The PDK used here is ASAP7 with modified .lib files: the timing, capacitance and power values were changed, while the .lef, .gds and wire RC files are unchanged. All results below are for the modified .lib, and differ from what the original PDK gives.

--- src/rtl/execute_stage.sv ---
// Execute stage: single-cycle ALU and branch resolution, plus a 32-iteration
// shift-add multiplier that stalls decode while it runs.
module execute_stage #(
  parameter int MUL_CYCLES = 32
) (
  input  logic        clock,
  input  logic        reset,
  input  logic        in_valid,
  input  logic [11:0] pc,
  input  logic [4:0]  opcode,
  input  logic [4:0]  aluop,
  input  logic [4:0]  shamt,
  input  logic [31:0] num_a,
  input  logic [31:0] num_b,
  input  logic [31:0] store_data,
  input  logic [4:0]  rd,
  input  logic        en,
  input  logic        mwen,
  input  logic        lw,
  output logic        stall,
  output logic        out_valid,
  output logic [31:0] out_result,
  output logic [31:0] out_store_data,
  output logic [4:0]  out_rd,
  output logic        out_en,
  output logic        out_mwen,
  output logic        out_lw,
  output logic        out_ovf,
  output logic        branch_taken,
  output logic [11:0] branch_target
);

  localparam int DATA_W = 32;
  localparam logic [4:0] LAST = 5'(MUL_CYCLES - 1);

  typedef enum logic {IDLE, BUSY} state_e;

  state_e state_q, state_d;
  logic [4:0]        count_q, count_d;
  logic [DATA_W-1:0] mcand_q, mcand_d, mplier_q, mplier_d, acc_q, acc_d;
  logic [4:0]        mrd_q, mrd_d;
  logic              men_q, men_d, mmwen_q, mmwen_d, mlw_q, mlw_d;

  logic              valid_q, valid_d, en_q, en_d, mwen_q, mwen_d, lw_q, lw_d;
  logic              ovf_q, ovf_d, br_q, br_d;
  logic [DATA_W-1:0] result_q, result_d, sdata_q, sdata_d;
  logic [4:0]        rd_q, rd_d;
  logic [11:0]       tgt_q, tgt_d;

  logic signed [DATA_W-1:0] a_s, b_s, sd_s, sum_s, diff_s;
  logic [DATA_W-1:0] alu_res, acc_sum;
  logic              alu_ovf, br_take, is_mul;

  function automatic logic add_ovf(input logic signed [DATA_W-1:0] a, b, s);
    return (a[DATA_W-1] == b[DATA_W-1]) && (s[DATA_W-1] != a[DATA_W-1]);
  endfunction

  function automatic logic sub_ovf(input logic signed [DATA_W-1:0] a, b, d);
    return (a[DATA_W-1] != b[DATA_W-1]) && (d[DATA_W-1] != a[DATA_W-1]);
  endfunction

  assign a_s    = num_a;
  assign b_s    = num_b;
  assign sd_s   = store_data;
  assign sum_s  = a_s + b_s;
  assign diff_s = a_s - b_s;
  assign is_mul = (opcode == 5'b00000) && (aluop == 5'b00110);
  assign acc_sum = mplier_q[0] ? acc_q + mcand_q : acc_q;

  always_comb begin
    alu_res = '0;
    alu_ovf = 1'b0;
    br_take = 1'b0;
    case (opcode)
      5'b00000: begin
        case (aluop)
          5'b00000: begin alu_res = sum_s;  alu_ovf = add_ovf(a_s, b_s, sum_s);  end
          5'b00001: begin alu_res = diff_s; alu_ovf = sub_ovf(a_s, b_s, diff_s); end
          5'b00010: alu_res = num_a & num_b;
          5'b00011: alu_res = num_a | num_b;
          5'b00100: alu_res = num_a << shamt;
          5'b00101: alu_res = $unsigned(a_s >>> shamt);
          default:  alu_res = '0;
        endcase
      end
      5'b00101: begin alu_res = sum_s; alu_ovf = add_ovf(a_s, b_s, sum_s); end
      5'b00111, 5'b01000: alu_res = sum_s;
      5'b00010: br_take = (store_data != num_a);
      5'b00110: br_take = (sd_s < a_s);
      default: alu_res = '0;
    endcase
  end

  assign stall = ((state_q == IDLE) && in_valid && is_mul) ||
                 ((state_q == BUSY) && (count_q != LAST));

  always_comb begin
    state_d  = state_q;
    count_d  = count_q;
    mcand_d  = mcand_q;
    mplier_d = mplier_q;
    acc_d    = acc_q;
    mrd_d    = mrd_q;
    men_d    = men_q;
    mmwen_d  = mmwen_q;
    mlw_d    = mlw_q;
    // Output register defaults to a bubble unless something retires this cycle
    valid_d  = 1'b0;
    result_d = '0;
    sdata_d  = '0;
    rd_d     = '0;
    en_d     = 1'b0;
    mwen_d   = 1'b0;
    lw_d     = 1'b0;
    ovf_d    = 1'b0;
    br_d     = 1'b0;
    tgt_d    = '0;
    case (state_q)
      IDLE: begin
        if (in_valid && is_mul) begin
          mcand_d  = num_a;
          mplier_d = num_b;
          acc_d    = '0;
          count_d  = '0;
          mrd_d    = rd;
          men_d    = en;
          mmwen_d  = mwen;
          mlw_d    = lw;
          state_d  = BUSY;
        end else if (in_valid) begin
          valid_d  = 1'b1;
          result_d = alu_res;
          sdata_d  = store_data;
          rd_d     = rd;
          en_d     = en;
          mwen_d   = mwen;
          lw_d     = lw;
          ovf_d    = alu_ovf;
          br_d     = br_take;
          tgt_d    = pc + 12'd1 + num_b[11:0];
        end
      end
      BUSY: begin
        acc_d    = acc_sum;
        mcand_d  = mcand_q << 1;
        mplier_d = mplier_q >> 1;
        count_d  = count_q + 5'd1;
        if (count_q == LAST) begin
          state_d  = IDLE;
          count_d  = '0;
          valid_d  = 1'b1;
          result_d = acc_sum;
          rd_d     = mrd_q;
          en_d     = men_q;
          mwen_d   = mmwen_q;
          lw_d     = mlw_q;
        end
      end
      default: state_d = IDLE;
    endcase
  end

  always_ff @(posedge clock or negedge reset) begin
    if (!reset) begin
      state_q  <= IDLE;
      count_q  <= '0;
      mcand_q  <= '0;
      mplier_q <= '0;
      acc_q    <= '0;
      mrd_q    <= '0;
      men_q    <= 1'b0;
      mmwen_q  <= 1'b0;
      mlw_q    <= 1'b0;
      valid_q  <= 1'b0;
      result_q <= '0;
      sdata_q  <= '0;
      rd_q     <= '0;
      en_q     <= 1'b0;
      mwen_q   <= 1'b0;
      lw_q     <= 1'b0;
      ovf_q    <= 1'b0;
      br_q     <= 1'b0;
      tgt_q    <= '0;
    end else begin
      state_q  <= state_d;
      count_q  <= count_d;
      mcand_q  <= mcand_d;
      mplier_q <= mplier_d;
      acc_q    <= acc_d;
      mrd_q    <= mrd_d;
      men_q    <= men_d;
      mmwen_q  <= mmwen_d;
      mlw_q    <= mlw_d;
      valid_q  <= valid_d;
      result_q <= result_d;
      sdata_q  <= sdata_d;
      rd_q     <= rd_d;
      en_q     <= en_d;
      mwen_q   <= mwen_d;
      lw_q     <= lw_d;
      ovf_q    <= ovf_d;
      br_q     <= br_d;
      tgt_q    <= tgt_d;
    end
  end

  assign out_valid      = valid_q;
  assign out_result     = result_q;
  assign out_store_data = sdata_q;
  assign out_rd         = rd_q;
  assign out_en         = en_q;
  assign out_mwen       = mwen_q;
  assign out_lw         = lw_q;
  assign out_ovf        = ovf_q;
  assign branch_taken   = br_q;
  assign branch_target  = tgt_q;

endmodule

--- config.mk ---
export PLATFORM = asap7
export DESIGN_NAME = execute_stage
export DESIGN_NICKNAME = d
export VERILOG_FILES = /design/src/rtl/execute_stage.sv
export SDC_FILE = /design/constraint.sdc
export NUM_CORES = 1
export LEC_CHECK = 0
export ABC_AREA = 0
export BC_NLDM_LIB_FILES = /design/modified/asap7sc7p5t_AO_RVT_FF_nldm_211120.lib /design/modified/asap7sc7p5t_INVBUF_RVT_FF_nldm_220122.lib /design/modified/asap7sc7p5t_OA_RVT_FF_nldm_211120.lib /design/modified/asap7sc7p5t_SIMPLE_RVT_FF_nldm_211120.lib /design/modified/asap7sc7p5t_SEQ_RVT_FF_nldm_220123.lib
export BUFFER_PORTS_ARGS = -buffer_cell BUFx4_ASAP7_75t_R
export CAP_MARGIN = 20
export CELL_PAD_IN_SITES_DETAIL_PLACEMENT = 1
export CELL_PAD_IN_SITES_GLOBAL_PLACEMENT = 1
export CORE_ASPECT_RATIO = 1.2
export CORE_UTILIZATION = 45
export CORNER = BC
export DETAILED_ROUTE_END_ITERATION = 8
export GPL_TIMING_DRIVEN = 0
export PLACE_DENSITY = 0.76
export SLEW_MARGIN = 20
export SYNTH_ARGS = -nofsm -noshare
export SYNTH_HDL_FRONTEND = slang
export SYNTH_SLANG_ARGS = --single-unit
--- constraint.sdc ---
# times in ps, capacitances in fF
create_clock -name clock -period 440 [get_ports clock]
set_input_delay 44 -clock clock [delete_from_list [all_inputs] [get_ports clock]]
set_output_delay 44 -clock clock [all_outputs]
set_load 1 [all_outputs]
--- asap7_excerpts/config.mk ---
# Some lines of asap7/config.mk
# A value set with ?= is a default, which the design's own settings replace.
export DONT_USE_CELLS          = *x1p*_ASAP7* *xp*_ASAP7*
export DONT_USE_CELLS          += SDF* ICG*
export MIN_ROUTING_LAYER       ?= M2
export MIN_CLK_ROUTING_LAYER   ?= M4
export MAX_ROUTING_LAYER       ?= M7
--- asap7_excerpts/tech.lef ---
# Some lines of asap7/lef/asap7_tech_1x_201209.lef
LAYER M1
  TYPE ROUTING ;
  DIRECTION VERTICAL ;
  PITCH 0.036 ;
  WIDTH 0.018 ;
END M1
LAYER M2
  TYPE ROUTING ;
  DIRECTION HORIZONTAL ;
  WIDTH 0.018 ;
  PITCH 0.045 0.036 ;
END M2
LAYER M3
  TYPE ROUTING ;
  DIRECTION VERTICAL ;
  PITCH 0.036 ;
  WIDTH 0.018 ;
END M3
LAYER M4
  TYPE ROUTING ;
  DIRECTION HORIZONTAL ;
  PITCH 0.048 ;
  WIDTH 0.024 ;
END M4
LAYER M5
  TYPE ROUTING ;
  DIRECTION VERTICAL ;
  PITCH 0.048 ;
  WIDTH 0.024 ;
END M5
LAYER M6
  TYPE ROUTING ;
  DIRECTION HORIZONTAL ;
  PITCH 0.064 ;
  WIDTH 0.032 ;
END M6
LAYER M7
  TYPE ROUTING ;
  DIRECTION VERTICAL ;
  PITCH 0.064 ;
  WIDTH 0.032 ;
  TYPE ROUTING ;
  DIRECTION VERTICAL ;
END M7
# Some lines of asap7/lef/asap7sc7p5t_28_R_1x_220121a.lef
SITE asap7sc7p5t
  CLASS CORE ;
  SIZE 0.054 BY 0.270 ;
END asap7sc7p5t
--- asap7_excerpts/setRC.tcl ---
# Some lines of asap7/setRC.tcl
# Resistance in kohm and capacitance in fF, per um of wire. Final timing uses extracted values instead.
set_layer_rc -layer M2 -resistance 4.62311E-02 -capacitance 1.84542E-01
set_layer_rc -layer M3 -resistance 3.63251E-02 -capacitance 1.53955E-01
set_layer_rc -layer M4 -resistance 2.03083E-02 -capacitance 1.89434E-01
set_layer_rc -layer M5 -resistance 1.93005E-02 -capacitance 1.71593E-01
set_layer_rc -layer M6 -resistance 1.18619E-02 -capacitance 1.76146E-01
set_layer_rc -layer M7 -resistance 1.25311E-02 -capacitance 1.47030E-01
set_wire_rc -signal -resistance 3.23151E-02 -capacitance 1.73323E-01
set_wire_rc -clock -resistance 5.13971E-02 -capacitance 1.44549E-01
--- asap7_excerpts/modified/cells.lib ---
/* modified .lib: these are not the original PDK's values */
/* Excerpt of the modified library that the flow read. It holds, for a selection of cell families,
   the type with the most total area after synthesis (run 1). Some cells of the worst setup path
   after layout (run 1) are included. Some of that path's arcs have their delay table, with only the
   index points near the path's slews and loads. Of an arc's conditions, only those that set its
   delay on the path are kept. Further tables are examples, with their first few index points only.
   All files have the units and conditions of the first. Everything else is left out. */
/* /design/modified/asap7sc7p5t_AO_RVT_FF_nldm_211120.lib (modified) */
library (asap7sc7p5t_AO_RVT_FF_nldm_211120) {
  delay_model : table_lookup;
  capacitive_load_unit (1,ff);
  leakage_power_unit : "1pW";
  time_unit : "1ps";
  voltage_unit : "1V";
  input_threshold_pct_fall : 50;
  input_threshold_pct_rise : 50;
  nom_voltage : 0.77;
  output_threshold_pct_fall : 50;
  output_threshold_pct_rise : 50;
  slew_lower_threshold_pct_fall : 10;
  slew_lower_threshold_pct_rise : 10;
  slew_upper_threshold_pct_fall : 90;
  slew_upper_threshold_pct_rise : 90;
  lu_table_template (delay_template_7x7_x1) {
    variable_1 : input_net_transition;
    variable_2 : total_output_net_capacitance;
  }
  power_lut_template (power_template_7x7_x1) {
    variable_1 : input_transition_time;
    variable_2 : total_output_net_capacitance;
  }
  cell (AO21x1_ASAP7_75t_R) {
    area : 0.08748;
    leakage_power () {
      value : 141.886;
    }
    pin (Y) {
      direction : output;
      function : "(A1 * A2) + (B)";
      internal_power () {
        related_pin : "B";
        when : "(!A1 * !A2)";
        rise_power (power_template_7x7_x1) {
          index_1 ("5, 10, 20");
          index_2 ("0.72, 1.44");
          values ( \
            "0.113352, 0.118685", \
            "0.10791, 0.112298", \
            "0.104723, 0.1087" \
          );
        }
      }
    }
    pin (A1) {
      direction : input;
      capacitance : 0.675809;
      rise_capacitance : 0.675809;
      fall_capacitance : 0.666641;
    }
    pin (A2) {
      direction : input;
      capacitance : 0.691249;
      rise_capacitance : 0.691249;
      fall_capacitance : 0.691061;
    }
    pin (B) {
      direction : input;
      capacitance : 0.691565;
      rise_capacitance : 0.683232;
      fall_capacitance : 0.691565;
    }
  }
  cell (AOI21x1_ASAP7_75t_R) {
    area : 0.11664;
    pin (Y) {
      direction : output;
      function : "(!A1 * !B) + (!A2 * !B)";
      timing () {
        related_pin : "B";
        timing_sense : negative_unate;
        timing_type : combinational;
        when : "(A1 * !A2)";
        cell_rise (delay_template_7x7_x1) {
          index_1 ("5, 10");
          index_2 ("1.44, 2.88, 5.76, 11.52");
          values ( \
            "9.9438, 13.8904, 21.5978, 36.9553", \
            "11.5107, 15.4338, 23.179, 38.5308" \
          );
        }
      }
    }
    pin (A1) {
      direction : input;
      capacitance : 1.35137;
      rise_capacitance : 1.33338;
      fall_capacitance : 1.35137;
    }
    pin (A2) {
      direction : input;
      capacitance : 1.18785;
      rise_capacitance : 1.18684;
      fall_capacitance : 1.18785;
    }
    pin (B) {
      direction : input;
      capacitance : 1.35337;
      rise_capacitance : 1.35337;
      fall_capacitance : 1.35065;
    }
  }
}
/* /design/modified/asap7sc7p5t_INVBUF_RVT_FF_nldm_220122.lib (modified) */
library (asap7sc7p5t_INVBUF_RVT_FF_nldm_211120) {
  lu_table_template (delay_template_7x7_x1) {
    variable_1 : input_net_transition;
    variable_2 : total_output_net_capacitance;
  }
  cell (BUFx2_ASAP7_75t_R) {
    area : 0.0729;
    leakage_power () {
      value : 77.411;
    }
    pin (Y) {
      direction : output;
      function : "A";
      timing () {
        related_pin : "A";
        timing_sense : positive_unate;
        timing_type : combinational;
        cell_rise (delay_template_7x7_x1) {
          index_1 ("5, 10");
          index_2 ("1.44, 2.88, 5.76");
          values ( \
            "10.0097, 11.8137, 15.0126", \
            "11.2125, 13.0119, 16.2127" \
          );
        }
      }
    }
    pin (A) {
      direction : input;
      capacitance : 0.646287;
      rise_capacitance : 0.646287;
      fall_capacitance : 0.645911;
    }
  }
  cell (INVx1_ASAP7_75t_R) {
    area : 0.04374;
    leakage_power () {
      value : 25.7668;
    }
    pin (Y) {
      direction : output;
      function : "!A";
      timing () {
        related_pin : "A";
        timing_sense : negative_unate;
        timing_type : combinational;
        cell_rise (delay_template_7x7_x1) {
          index_1 ("40, 80");
          index_2 ("2.88, 5.76");
          values ( \
            "19.0822, 27.2417", \
            "25.6863, 36.6709" \
          );
        }
      }
    }
    pin (A) {
      direction : input;
      capacitance : 0.881994;
      rise_capacitance : 0.881945;
      fall_capacitance : 0.881994;
    }
  }
}
/* /design/modified/asap7sc7p5t_OA_RVT_FF_nldm_211120.lib (modified) */
library (asap7sc7p5t_OA_RVT_FF_nldm_211120) {
  lu_table_template (delay_template_7x7_x1) {
    variable_1 : input_net_transition;
    variable_2 : total_output_net_capacitance;
  }
  power_lut_template (power_template_7x7_x1) {
    variable_1 : input_transition_time;
    variable_2 : total_output_net_capacitance;
  }
  cell (OA211x2_ASAP7_75t_R) {
    area : 0.11664;
    leakage_power () {
      value : 96.6856;
    }
    pin (Y) {
      direction : output;
      function : "(A1 * B * C) + (A2 * B * C)";
      timing () {
        related_pin : "A1";
        timing_sense : positive_unate;
        timing_type : combinational;
        cell_rise (delay_template_7x7_x1) {
          index_1 ("5, 10, 20");
          index_2 ("1.44, 2.88");
          values ( \
            "23.618, 27.1371", \
            "25.35, 28.7523", \
            "28.6848, 32.1697" \
          );
        }
      }
      internal_power () {
        related_pin : "C";
        when : "(!A1 * A2 * B)";
        rise_power (power_template_7x7_x1) {
          index_1 ("5, 10, 20");
          index_2 ("1.44, 2.88");
          values ( \
            "0.145123, 0.148916", \
            "0.143777, 0.147442", \
            "0.142106, 0.145203" \
          );
        }
      }
    }
    pin (A1) {
      direction : input;
      capacitance : 0.687281;
      rise_capacitance : 0.681532;
      fall_capacitance : 0.687281;
    }
    pin (A2) {
      direction : input;
      capacitance : 0.724432;
      rise_capacitance : 0.723985;
      fall_capacitance : 0.724432;
    }
    pin (B) {
      direction : input;
      capacitance : 0.555012;
      rise_capacitance : 0.555012;
      fall_capacitance : 0.54647;
    }
    pin (C) {
      direction : input;
      capacitance : 0.568021;
      rise_capacitance : 0.568021;
      fall_capacitance : 0.55771;
    }
  }
}
/* /design/modified/asap7sc7p5t_SIMPLE_RVT_FF_nldm_211120.lib (modified) */
library (asap7sc7p5t_SIMPLE_RVT_FF_nldm_250407) {
  lu_table_template (delay_template_7x7) {
    variable_1 : input_net_transition;
    variable_2 : total_output_net_capacitance;
  }
  cell (AND2x2_ASAP7_75t_R) {
    area : 0.08748;
    cell_leakage_power : 128.859;
    leakage_power () {
      value : 128.859;
    }
    pin (Y) {
      direction : output;
      function : "(A * B)";
    }
    pin (A) {
      direction : input;
      capacitance : 0.672977;
      rise_capacitance : 0.672977;
      fall_capacitance : 0.659541;
    }
    pin (B) {
      direction : input;
      capacitance : 0.686643;
      rise_capacitance : 0.685605;
      fall_capacitance : 0.686643;
    }
  }
  cell (AND4x1_ASAP7_75t_R) {
    area : 0.10206;
    pin (Y) {
      direction : output;
      function : "(A * B * C * D)";
      timing () {
        related_pin : "D";
        timing_sense : positive_unate;
        timing_type : combinational;
        cell_fall (delay_template_7x7) {
          index_1 ("20, 40");
          index_2 ("1.44, 2.88, 5.76");
          values ( \
            "15.9033, 18.9513, 24.7542", \
            "19.6511, 22.7656, 28.5876" \
          );
        }
      }
    }
    pin (A) {
      direction : input;
      capacitance : 0.782532;
      rise_capacitance : 0.781102;
      fall_capacitance : 0.782532;
    }
    pin (B) {
      direction : input;
      capacitance : 0.730492;
      rise_capacitance : 0.730492;
      fall_capacitance : 0.717946;
    }
    pin (C) {
      direction : input;
      capacitance : 0.728412;
      rise_capacitance : 0.728412;
      fall_capacitance : 0.714752;
    }
    pin (D) {
      direction : input;
      capacitance : 0.749767;
      rise_capacitance : 0.749767;
      fall_capacitance : 0.735239;
    }
  }
  cell (MAJx2_ASAP7_75t_R) {
    area : 0.13122;
    cell_leakage_power : 141.65;
    leakage_power () {
      value : 141.65;
    }
    pin (Y) {
      direction : output;
      function : "(A * B) + (A * C) + (B * C)";
      timing () {
        related_pin : "C";
        timing_sense : positive_unate;
        timing_type : combinational;
        when : "(!A * B)";
        cell_fall (delay_template_7x7) {
          index_1 ("5, 10, 20, 40");
          index_2 ("1.44, 2.88, 5.76");
          values ( \
            "15.9725, 18.0595, 21.5004", \
            "17.0828, 19.1679, 22.6135", \
            "19.0856, 21.1662, 24.6137", \
            "22.3164, 24.4525, 27.962" \
          );
        }
      }
    }
    pin (A) {
      direction : input;
      capacitance : 0.970331;
      rise_capacitance : 0.970331;
      fall_capacitance : 0.969881;
    }
    pin (B) {
      direction : input;
      capacitance : 1.83853;
      rise_capacitance : 1.82229;
      fall_capacitance : 1.83853;
    }
    pin (C) {
      direction : input;
      capacitance : 1.58328;
      rise_capacitance : 1.57953;
      fall_capacitance : 1.58328;
    }
  }
  cell (NAND2x1_ASAP7_75t_R) {
    area : 0.08748;
    cell_leakage_power : 60.6089;
    leakage_power () {
      value : 60.6089;
    }
    pin (Y) {
      direction : output;
      function : "(!A) + (!B)";
      timing () {
        related_pin : "A";
        timing_sense : negative_unate;
        timing_type : combinational;
        cell_rise (delay_template_7x7) {
          index_1 ("5, 10");
          index_2 ("0.72, 1.44, 2.88");
          values ( \
            "8.22024, 10.3426, 14.4683", \
            "9.95762, 12.0927, 16.2464" \
          );
        }
      }
    }
    pin (A) {
      direction : input;
      capacitance : 1.33794;
      rise_capacitance : 1.33794;
      fall_capacitance : 1.29618;
    }
    pin (B) {
      direction : input;
      capacitance : 1.33988;
      rise_capacitance : 1.33789;
      fall_capacitance : 1.33988;
    }
  }
  cell (NOR2x1_ASAP7_75t_R) {
    area : 0.08748;
    cell_leakage_power : 69.7268;
    leakage_power () {
      value : 69.7268;
    }
    pin (Y) {
      direction : output;
      function : "(!A * !B)";
      timing () {
        related_pin : "A";
        timing_sense : negative_unate;
        timing_type : combinational;
        cell_rise (delay_template_7x7) {
          index_1 ("5, 10, 20");
          index_2 ("0.72, 1.44, 2.88");
          values ( \
            "6.24663, 7.9858, 11.3874", \
            "7.36866, 9.16334, 12.5819", \
            "8.8142, 10.9539, 14.7526" \
          );
        }
      }
    }
    pin (A) {
      direction : input;
      capacitance : 1.14391;
      rise_capacitance : 1.10539;
      fall_capacitance : 1.14391;
    }
    pin (B) {
      direction : input;
      capacitance : 1.1594;
      rise_capacitance : 1.1594;
      fall_capacitance : 1.15734;
    }
  }
  cell (OR2x2_ASAP7_75t_R) {
    area : 0.08748;
    cell_leakage_power : 132.431;
    leakage_power () {
      value : 132.431;
    }
    pin (Y) {
      direction : output;
      function : "(A) + (B)";
    }
    pin (A) {
      direction : input;
      capacitance : 0.786543;
      rise_capacitance : 0.76927;
      fall_capacitance : 0.786543;
    }
    pin (B) {
      direction : input;
      capacitance : 0.783698;
      rise_capacitance : 0.783698;
      fall_capacitance : 0.782915;
    }
  }
  cell (OR3x1_ASAP7_75t_R) {
    area : 0.08748;
    pin (Y) {
      direction : output;
      function : "(A) + (B) + (C)";
      timing () {
        related_pin : "B";
        timing_sense : positive_unate;
        timing_type : combinational;
        cell_fall (delay_template_7x7) {
          index_1 ("5, 10, 20");
          index_2 ("1.44, 2.88");
          values ( \
            "20.2567, 24.2169", \
            "21.2343, 25.1897", \
            "23.2784, 27.2422" \
          );
        }
      }
    }
    pin (A) {
      direction : input;
      capacitance : 0.895562;
      rise_capacitance : 0.895562;
      fall_capacitance : 0.89388;
    }
    pin (B) {
      direction : input;
      capacitance : 0.840066;
      rise_capacitance : 0.824;
      fall_capacitance : 0.840066;
    }
    pin (C) {
      direction : input;
      capacitance : 0.885387;
      rise_capacitance : 0.867433;
      fall_capacitance : 0.885387;
    }
  }
  cell (TIEHIx1_ASAP7_75t_R) {
    area : 0.04374;
    cell_leakage_power : 0.89944;
    leakage_power () {
      value : 0.89944;
    }
    pin (H) {
      direction : output;
      function : "1";
    }
  }
  cell (XOR2x2_ASAP7_75t_R) {
    area : 0.16038;
    cell_leakage_power : 209.768;
    leakage_power () {
      value : 209.768;
    }
    pin (Y) {
      direction : output;
      function : "(A * !B) + (!A * B)";
      timing () {
        related_pin : "B";
        timing_sense : non_unate;
        timing_type : combinational;
        cell_rise (delay_template_7x7) {
          index_1 ("20, 40");
          index_2 ("1.44, 2.88, 5.76");
          values ( \
            "20.9807, 22.922, 26.2309", \
            "24.258, 26.1907, 29.4952" \
          );
        }
      }
    }
    pin (A) {
      direction : input;
      capacitance : 1.44395;
      rise_capacitance : 1.33214;
      fall_capacitance : 1.44395;
    }
    pin (B) {
      direction : input;
      capacitance : 1.56852;
      rise_capacitance : 1.56852;
      fall_capacitance : 1.55904;
    }
  }
}
/* /design/modified/asap7sc7p5t_SEQ_RVT_FF_nldm_220123.lib (modified) */
library (asap7sc7p5t_SEQ_RVT_FF_nldm_220123) {
  lu_table_template (delay_template_7x7) {
    variable_1 : input_net_transition;
    variable_2 : total_output_net_capacitance;
  }
  power_lut_template (passive_power_template_7x1) {
    variable_1 : input_transition_time;
  }
  cell (DFFASRHQNx1_ASAP7_75t_R) {
    area : 0.37908;
    leakage_power () {
      value : 245.966;
    }
    pin (QN) {
      direction : output;
      function : "IQN";
      timing () {
        related_pin : "CLK";
        timing_sense : non_unate;
        timing_type : rising_edge;
        cell_fall (delay_template_7x7) {
          index_1 ("10, 20");
          index_2 ("2.88, 5.76, 11.52");
          values ( \
            "56.0216, 67.1929, 85.2137", \
            "59.275, 70.4468, 88.4645" \
          );
        }
      }
    }
    pin (CLK) {
      direction : input;
      capacitance : 0.72957;
      rise_capacitance : 0.72957;
      fall_capacitance : 0.729289;
      internal_power () {
        when : "(!D * !RESETN * !SETN * !QN)";
        rise_power (passive_power_template_7x1) {
          index_1 ("5, 10, 20");
          values ( \
            "0.34788, 0.342846, 0.337971" \
          );
        }
      }
    }
    pin (D) {
      direction : input;
      capacitance : 0.903972;
      rise_capacitance : 0.903972;
      fall_capacitance : 0.899741;
    }
    pin (RESETN) {
      direction : input;
      capacitance : 1.16422;
      rise_capacitance : 1.16422;
      fall_capacitance : 1.16044;
    }
    pin (SETN) {
      direction : input;
      capacitance : 1.68847;
      rise_capacitance : 1.68506;
      fall_capacitance : 1.68847;
    }
    ff (IQN,IQNN) {
      clear : "!SETN";
      clocked_on : "CLK";
      next_state : "!D";
      preset : "!RESETN";
    }
  }
}
(results with the modified .lib)
==> Use of the excerpt's cells after synthesis (run 1) <==
{ "synth_cells_by_type": {"columns": ["lib_cell", "n", "area_um2"], "rows": [
  ["DFFASRHQNx1", 197, 74.679],
  ["OA211x2", 189, 22.045],
  ["AO21x1", 228, 19.945],
  ["XOR2x2", 110, 17.642],
  ["AND2x2", 198, 17.321],
  ["BUFx2", 227, 16.548],
  ["MAJx2", 108, 14.172],
  ["AOI21x1", 118, 13.764],
  ["NAND2x1", 153, 13.384],
  ["OR2x2", 139, 12.160],
  ["INVx1", 247, 10.804],
  ["OR3x1", 94, 8.223],
  ["NOR2x1", 67, 5.861],
  ["AND4x1", 17, 1.735],
  ["TIEHIx1", 1, 0.044],
  ["other types (35)", 629, 81.896],
  ["all cells", 2722, 330.222]
]} }

==> Slew, load and delay along the final worst setup path (run 1) <==
Extracted parasitics: loads include the wires, and delays are computed at the effective capacitance, not at the whole load.
{ "layout_path_start": {"path_kind": "reg-to-reg", "launch_clk_at_ps": 54.3} }
{ "layout_path_arcs": {"columns": ["lib_cell", "pins", "edges", "input_wire_delay_ps", "input_slew_ps", "fanout", "load_fF", "arc_delay_ps", "t_out_ps"], "rows": [
  ["DFFASRHQNx1", "CLK->QN", "rise->fall", 0.0, 15.0, 4, 4.49, 63.7, 118.1],
  ["INVx1", "A->Y", "fall->rise", 0.3, 42.3, 2, 3.93, 22.4, 140.7],
  ["FAx1", "B->CON", "rise->fall", 0.2, 29.7, 2, 3.71, 26.0, 166.9],
  ["MAJx2", "C->Y", "fall->fall", 0.4, 37.4, 1, 1.96, 22.5, 189.8],
  ["MAJx2", "C->Y", "fall->fall", 0.3, 8.6, 3, 3.86, 19.9, 209.9],
  ["OR3x1", "B->Y", "fall->fall", 0.5, 12.9, 3, 2.72, 25.1, 235.5],
  ["AO21x1", "A1->Y", "fall->fall", 0.5, 17.7, 3, 3.40, 26.2, 262.2],
  ["AO21x1", "A1->Y", "fall->fall", 0.5, 21.9, 2, 2.86, 25.9, 288.7],
  ["AO21x1", "A1->Y", "fall->fall", 0.6, 19.2, 2, 3.37, 26.4, 315.7],
  ["AND4x1", "D->Y", "fall->fall", 0.8, 22.1, 1, 1.61, 16.6, 333.1],
  ["AOI21x1", "B->Y", "fall->rise", 0.2, 9.3, 3, 4.59, 19.7, 353.0],
  ["XOR2x2", "B->Y", "rise->rise", 0.3, 33.8, 1, 1.42, 23.1, 376.4],
  ["AO221x1", "A2->Y", "rise->rise", 0.3, 6.9, 1, 1.27, 23.1, 399.8]
]} }
{ "layout_path_end": {"arrival_time_ps": 399.9, "required_time_ps": 478.8, "slack_ps": 78.8} }

(results with the modified .lib)
==> impl_metrics.ini, run 1 <==
[synth]
ys.flop_type = DFFASRHQNx1
synth_area_um2 = 330
syn_inst = 2722
synth_warnings = 1
syn_avg_cell_area_um2 = 0.121
async_flop_share = 1.00
yosys_register_bits = 197
synth-seq-area-share = 0.226
ys_types = 50

[clocking]
numCtsBuffers = 17
cts_resized = 0
clk_pin_slew_ps = 15
cts_tree = done
insertion_delay_ps = 54
root_buffer = BUFx8
clkSinkCount = 197
htree_levels = 4
cts_buffer_depth = 2

[worst_setup_path]
start_kind = flop
required_ps = 479
slowest_delay_ps = 64
critPathSlowestCell = DFFASRHQNx1
worstSetupPathType = reg -> reg
crit_path_end_kind = flop
cp.arrival_ps = 400
crit_buf_inv = 1
cp_top_family = compound AO/OA/AOI/OAI gates
path_cells = INVx1 -> FAx1 -> MAJx2 -> MAJx2 -> OR3x1 -> AO21x1 -> AO21x1 -> AO21x1 -> AND4x1 -> AOI21x1 -> XOR2x2 -> AO221x1
crit_top_cell = AO21x1
crit_fanout = 4

[grt]
grt_pass1_vias = 26812
overflow = 0
grt_use_total = 0.161
grt_max_degree = 58
grt_pass1_wl_um = 16300

[timing]
finalSetupViolCount = 0
relSlewSlack = 0.235
fin_skew_ps = 7.66
drv_slew = 0
max_freq_ghz = 2.77
rsz0062_at_grt = false
min_period_ps = 361
hold_viol = 0
finalCritPeriodShare = 0.821
tns_ps = 0
tightest_slew_ps = 245

[routing]
drtPass1Iterations = 4
drt-total-wl_um = 11500
drt_iter0_drc = 704
routedWlPerCell_um = 3.36
drc_errors = 0
via_per_inst = 8.41
ant_nets = 0
vias = 28700

[final_layout]
antenna_cells = 0
layout_commonest_cell = BUFx2
seq_area_um2 = 74.7
fin_util = 0.522
areaGrowthSynthToFinish_pct = 14.7
drive_above_1_share = 0.489
multi_input_area_um2 = 225
fill_cells = 5213
final_cell_mix = BUFx2 (294), INVx1 (247), AO21x1 (228)
nets = 3318

[flow_run]
drv_cap = 0

[floorplanning]
rows = 109
die_y_um = 31.7
die_w_um = 26.7
pin_count = 222
dieArea_um2 = 847
core_region_area_um2 = 726
start_util = 0.455

[run_status]
run_status = finished, final reports clean

[place]
port_buffers = 173
gp_congestion = 0.674
dp_hpwl_um = 9560

[pwr]
peakVddDrop_uv = 4840
powerDensity_nw_per_um2 = 10200
p_leak_nw = 298

[worst_hold_path]
hp-class = in -> reg
[metal layers]
| layer | global-route usage | up-vias | routed length (um) |
|---|---|---|---|
| M1 | - | 10179 | - |
| M2 | 0.321 | 16174 | 3630 |
| M3 | 0.363 | 1969 | 6120 |
| M4 | 0.0323 | 378 | 1060 |
| M5 | 0.0603 | 0 | 655 |
| M6 | 0 | 0 | 0 |
| M7 | 0 | - | 0 |
[report_power, final]
group / internal, mW / leakage, nW / total [mW] / switching (mW)
Clock: 0.424 / 6.89 / 0.908 / 0.484
Sequential: 0.650 / 29.0 / 0.705 / 0.0554
Combinational: 0.966 / 262 / 2.26 / 1.29
[kinds of logic after synthesis]
logic type,count (synthesis),share of synthesized area
fa+ha+maj,112,0.0454
buf+inv,509,0.0935
flops,197,0.226
other cells,1,0.000132
simple gates,759,0.207
xor+xnor,204,0.0993
compound gates,940,0.329
[worst register-to-register path, stage delays in order, from the launching register on]
cell	delay (ps)
DFFASRHQNx1	64
INVx1	23
FAx1	26
MAJx2	23
MAJx2	20
OR3x1	26
AO21x1	27
AO21x1	26
AO21x1	27
AND4x1	17
AOI21x1	20
XOR2x2	23
AO221x1	23
[synth_stat cells (7+ instances only)]
cell | number | share of area
INVx1 | 247 | 0.033
AO21x1 | 228 | 0.060
BUFx2 | 227 | 0.050
AND2x2 | 198 | 0.052
DFFASRHQNx1 | 197 | 0.23
OA211x2 | 189 | 0.067
NAND2x1 | 153 | 0.041
OR2x2 | 139 | 0.037
OA21x2 | 136 | 0.042
AOI21x1 | 118 | 0.042
XOR2x2 | 110 | 0.053
MAJx2 | 108 | 0.043
OR3x1 | 94 | 0.025
XNOR2x2 | 90 | 0.044
NOR2x1 | 67 | 0.018
OAI21x1 | 62 | 0.022
AND3x1 | 43 | 0.011
AO221x1 | 42 | 0.019
AO22x1 | 32 | 0.013
AO32x1 | 29 | 0.010
AOI211x1 | 25 | 0.013
BUFx3 | 21 | 0.0056
AND4x1 | 17 | 0.0053
OR4x1 | 17 | 0.0053
OAI22x1 | 14 | 0.0062
AO222x2 | 12 | 0.0064
OA31x2 | 12 | 0.0079
AOI22x1 | 11 | 0.0049
OR5x1 | 10 | 0.0035
NAND3x1 | 9 | 0.0044
AO21x2 | 8 | 0.0025
AND5x1 | 7 | 0.0025
[cell type report]
type	instances	share of cell area
tie	197	0.0227
inverter	249	0.0288
sequential	197	0.197
multi-input combinational	2015	0.593
clock buffer	18	0.0152
buffer	260	0.0527
tap	218	0.0168
clock inverter	14	0.0116
timing repair buffer	243	0.0622
[what timing repair did]
item                                   CTS  global route
setup buffers                            0             0
endpoints found under the hold margin   66             6
setup endpoints to repair                0             0
hold buffers                            61             6
[stage by stage]
stage / instance area, um2 / total power [mW] / hold slack, ps / setup slack [ps] / cells
2_1_floorplan: 339 / 2.63 / 24.4 / 99.8 / 2918
3_3_place_gp: 363 / 2.91 / 45.6 / 47.8 / 3309
3_5_place_dp: 364 / 2.94 / 37.2 / 43.3 / 3312
4_1_cts: 378 / 3.87 / 0.0365 / 84.7 / 3405
5_1_grt: 379 / 3.97 / 4.40 / 65.7 / 3411
6_report: 379 / 3.87 / 6.49 / 78.8 / 3411
[sequential cells by signal, indices dropped and copies added, names as in the netlist, 5 cells and up]
| register | cells |
|---|---|
| acc_q | 32 |
| branch_target | 12 |
| count_q | 5 |
| mcand_q | 32 |
| mplier_q | 32 |
| mrd_q | 5 |
| out_rd | 5 |
| out_result | 32 |
| out_store_data | 32 |
[worst paths after layout]
kind | end | slack (ps) | cells after the start | startpoint
min in group asynchronous | out_result[0] | 11 | 4 | reset
setup reg to reg | out_result[26] | 79 | 12 | acc_q[1]
max in group asynchronous | out_store_data[31] | 296 | 6 | reset
setup / recovery | out_result[26] | 79 | 12 | acc_q[1]
hold reg to reg | mplier_q[14] | 41 | 1 | mplier_q[15]
hold / removal | out_rd[4] | 6 | 2 | rd[4]
Power figures use the tool's default switching activity.
==> run 2: changes to the inputs <==
Settings changed: CORE_UTILIZATION 45 to 44, PLACE_DENSITY 0.76 to 0.77.
Clock period 440 ps to 310 ps, I/O delays scaled along.
(results with the modified .lib)
==> impl_metrics.ini, run 2 (synthesis results as in run 1) <==
[routing]
drt_iter0_drc = 755
drc_errors = 0
drtPass1Iterations = 4
ant_nets = 0
routedWlPerCell_um = 3.34
drt-total-wl_um = 11800
via_per_inst = 8.38
vias = 29540

[final_layout]
antenna_cells = 0
fin_util = 0.523
multi_input_area_um2 = 225
seq_area_um2 = 74.7
layout_commonest_cell = BUFx2
final_cell_mix = BUFx2 (372), INVx1 (247), AO21x1 (224)
drive_above_1_share = 0.511
nets = 3429
fill_cells = 5316
areaGrowthSynthToFinish_pct = 17.4

[timing]
tightest_slew_ps = 258
finalCritPeriodShare = 1.10
finalSetupViolCount = 28
postLayoutSetupSlackWorst_ps = -31.1
max_freq_ghz = 2.93
hold_viol = 0
rsz0062_at_grt = true
fin_skew_ps = 16.8
min_period_ps = 341
drv_slew = 0
relSlewSlack = 0.193

[clocking]
numCtsBuffers = 17
htree_levels = 4
cts_tree = done
root_buffer = BUFx8
cts_buffer_depth = 2
clkSinkCount = 197
clk_pin_slew_ps = 17
insertion_delay_ps = 64

[worst_hold_path]
hp-class = in -> reg

[floorplanning]
core_region_area_um2 = 741
die_w_um = 27.0
start_util = 0.446
rows = 110
die_y_um = 32.0
pin_count = 222
dieArea_um2 = 865

[flow_run]
drv_cap = 0

[grt]
use_m4 = 0.0387
groute.layer.m2.usage = 0.313
grt-busiest-layer = M3
grt_use_m3 = 0.354
grt_pass1_wl_um = 16600
grt_use_total = 0.159
grt_max_degree = 65
overflow = 0
grt_pass1_vias = 27172

[run_status]
run_status = complete, but fails checks
violations = negative setup slack

[worst_setup_path]
rrSetupSlack_ps = -31
cp.arrival_ps = 387
required_ps = 356
crit_fanout = 3
worstSetupPathType = reg -> reg
start_kind = flop
crit_path_end_kind = flop

[pwr]
peakVddDrop_uv = 6110
p_leak_nw = 305
powerDensity_nw_per_um2 = 14600

[place]
dp_hpwl_um = 9610
place_ws_ps = -55.0
port_buffers = 173
gp_congestion = 0.697
==> run 2: cell count changes in the layout (fill, tap and decap cells not counted), moves of 3 or more <==
| cell | before | now |
|---|---|---|
| AO21x2 | 8 | 12 |
| NAND2x2 | 0 | 5 |
| AO22x2 | 0 | 3 |
| AO22x1 | 32 | 29 |
| AO21x1 | 228 | 224 |
| BUFx2 | 294 | 372 |
| BUFx3 | 21 | 52 |
| NAND2x1 | 153 | 148 |
| AND2x4 | 1 | 6 |
| BUFx6f | 7 | 10 |
| AND2x2 | 198 | 193 |
==> run 2: metrics by stage <==
step	instance area, um2	hold WS, ps	setup TNS, ps	std cells	total power [mW]
detailed placement	364	26.1	-857	3314	4.18
floorplan	339	11.4	-23.5	2918	3.73
global route	388	0.231	-543	3524	5.80
global placement	363	44.8	-777	3311	4.14
CTS	385	0.379	-13.2	3491	5.56
finish	388	0.356	-457	3524	5.65
==> run 2: critical path, stage by stage (launching register included) <==
cell         delay (ps)
DFFASRHQNx1          59
INVx1                16
FAx1                 19
MAJx2                21
MAJx2                18
OR3x1                24
AO21x2               23
AO21x2               25
NAND2x2              16
XNOR2x2              19
AOI211x1             18
OA21x2               30
AO221x1              28
==> run 2: power by group <==
group          total [mW]  internal, mW  switching (mW)  leakage [nW]
logic                3.42          1.52            1.91           270
registers           0.995         0.922          0.0734          29.0
clock network        1.23         0.571           0.661          6.44
total                5.65          3.01            2.64           305
==> run 2: area by class of cell <==
cell class                 count  share of cell area
buffer                       260              0.0515
clock buffer                  18              0.0141
clock inverter                14              0.0103
inverter                     249              0.0282
multi-input combinational   2015               0.581
sequential                   197               0.193
tap                          220              0.0165
tie                          197              0.0222
timing repair buffer         354              0.0831
==> run 2: layer usage <==
metal  vias to the layer above  routed length [um]
M1                       10402                   -
M6                           0                   6
M2                       16592                3630
M7                           -                   0
M3                        2156                6230
M5                           4                 703
M4                         386                1190
==> run 2: worst paths after layout <==
check                             start            endpoint  depth (start not counted)
max in group asynchronous         reset  out_store_data[28]                          7
min in group asynchronous         reset           out_rd[3]                          6
max reg2reg                  mcand_q[1]      out_result[22]                         12
max                          mcand_q[1]      out_result[22]                         12
min                               rd[2]            mrd_q[2]                          4
min reg2reg                mplier_q[15]        mplier_q[14]                          1
==> run 2: what timing repair did <==
| item | 4_1_cts | 5_1_grt |
|---|---|---|
| endpoints found under the setup margin | 27 | 31 |
| gates resized for setup | 6 | 12 |
| endpoints found under the hold margin | 112 | 21 |
| cloned | 0 | 0 |
| hold buffers | 124 | 22 |
| pin swaps | 30 | 33 |
| setup buffers | 21 | 11 |
==> run 3: changes to the inputs <==
Clock period 310 ps to 305 ps, I/O delays scaled along.
(results with the modified .lib)
==> impl_metrics.ini, run 3 (synthesis results as in run 1) <==
[run_status]
run_status = complete, but fails checks
violations = negative setup slack

[worst_setup_path]
rr_startpoint = mcand_q[1]
rrSetupSlack_ps = -27
ff2ff_path_depth = 12
crit_fanout = 3
reg2reg_to = out_result[22]
required_ps = 342
start_kind = flop
crit_path_end_kind = flop
worstSetupPathType = reg -> reg
cp.arrival_ps = 369

[routing]
wl_m4_um = 1130
ant_nets = 0
drt_iter0_drc = 701
via_per_inst = 8.39
vias = 29588
drt-total-wl_um = 11800
drtPass1Iterations = 4
routedWlPerCell_um = 3.34
drc_errors = 0
wl_m2_um = 3690
routed-wl-m3_um = 6280

[floorplanning]
core_region_area_um2 = 741
pin_count = 222
start_util = 0.446
die_y_um = 32.0
dieArea_um2 = 865
die_w_um = 27.0
rows = 110

[timing]
rsz0062_at_grt = true
postLayoutSetupSlackWorst_ps = -26.6
drv_slew = 0
max_freq_ghz = 3.02
min_period_ps = 332
tightest_slew_ps = 197
relSlewSlack = 0.383
hold_viol = 0
finalSetupViolCount = 27
finalCritPeriodShare = 1.09
fin_skew_ps = 12.9

[place]
dp_hpwl_um = 9580
port_buffers = 173
placed_area_um2 = 364
gp_congestion = 0.699

[final_layout]
layout_commonest_cell = BUFx2
final_area_um2 = 389
fin_util = 0.524
antenna_cells = 0
nets = 3432
fill_cells = 5386
seq_area_um2 = 74.7
areaGrowthSynthToFinish_pct = 17.7
multi_input_area_um2 = 225
drive_above_1_share = 0.512
final_cell_mix = BUFx2 (368), INVx1 (247), AO21x1 (223)

[clocking]
cts_tree = done
clk_pin_slew_ps = 18
clkSinkCount = 197
cts_buffer_depth = 2
insertion_delay_ps = 60
numCtsBuffers = 17
root_buffer = BUFx8
htree_levels = 4

[pwr]
peakVddDrop_uv = 7190
powerDensity_nw_per_um2 = 14900
p_leak_nw = 307

[worst_hold_path]
hold_path_end = branch_target[2]
holdPathStages = 4
min-delay-start = pc[2]
hp-class = in -> reg

[grt]
grt_use_total = 0.159
overflow = 0
grt_pass1_vias = 27188
grt_max_degree = 65
grt_pass1_wl_um = 16700

[flow_run]
drv_cap = 0
-- run 3: final cells by class --
cell class / instances / area share
tap: 220 / 0.0165
sequential: 197 / 0.192
multi-input combinational: 2015 / 0.580
clock buffer: 19 / 0.0152
inverter: 249 / 0.0281
timing repair buffer: 357 / 0.0841
tie: 197 / 0.0222
buffer: 260 / 0.0514
clock inverter: 13 / 0.0103
-- run 3: worst max-delay path by stage --
stage                           from              to  slack (ps)
final                     mcand_q[1]  out_result[22]         -27
after global routing      mcand_q[1]  out_result[22]         -29
after CTS                   acc_q[1]  out_result[25]          -9
after detailed placement    num_a[0]  out_result[28]         -60
after global placement      num_a[0]  out_result[28]         -57
after floorplan             acc_q[0]  out_result[30]         -11
-- run 3: critical path: stages, from the launching register on --
cell and delay, ps:
DFFASRHQNx1 59, INVx1 16, FAx1 17, MAJx2 21, MAJx2 18, OR3x1 24
AO21x2 23, AO21x2 25, NAND2x2 16, XNOR2x2 22, AOI211x1 15, OA21x2 27
AO221x1 21
-- run 3: repair_timing --
item | 4_1_cts | 5_1_grt
pin swaps | 24 | 41
hold endpoints to repair | 125 | 18
hold buffers | 124 | 19
gates cloned | 0 | 0
resized for setup | 7 | 16
endpoints found under the setup margin | 31 | 33
setup buffers | 23 | 16
-- run 3: report_power, final --
group	total, mW	internal (mW)	switching [mW]
Sequential	1.01	0.937	0.0686
Clock	1.30	0.622	0.674
Combinational	3.50	1.55	1.95
-- run 3: metrics by stage --
step / instances / setup WS [ps] / total power [mW] / TNS [ps] / hold slack [ps]
floorplan: 2918 / -10.7 / 3.80 / -58.2 / 10.9
detailed placement: 3314 / -59.9 / 4.25 / -1017 / 24.8
CTS: 3493 / -9.47 / 5.70 / -32.3 / 0.167
global route: 3527 / -28.7 / 5.94 / -500 / 0.874
finish: 3527 / -26.6 / 5.80 / -373 / 3.88
global placement: 3311 / -56.7 / 4.21 / -953 / 44.3
-- run 3: layer usage --
layer  part of all wire  global-route usage  vias to the layer above
M1                    -                   -                    10405
M2                 0.31               0.317                    16698
M3                 0.53               0.359                     2106
M4                0.096              0.0343                      370
M5                0.056              0.0586                        9
M6               0.0011                   0                        0
M7                    0                   0                        -
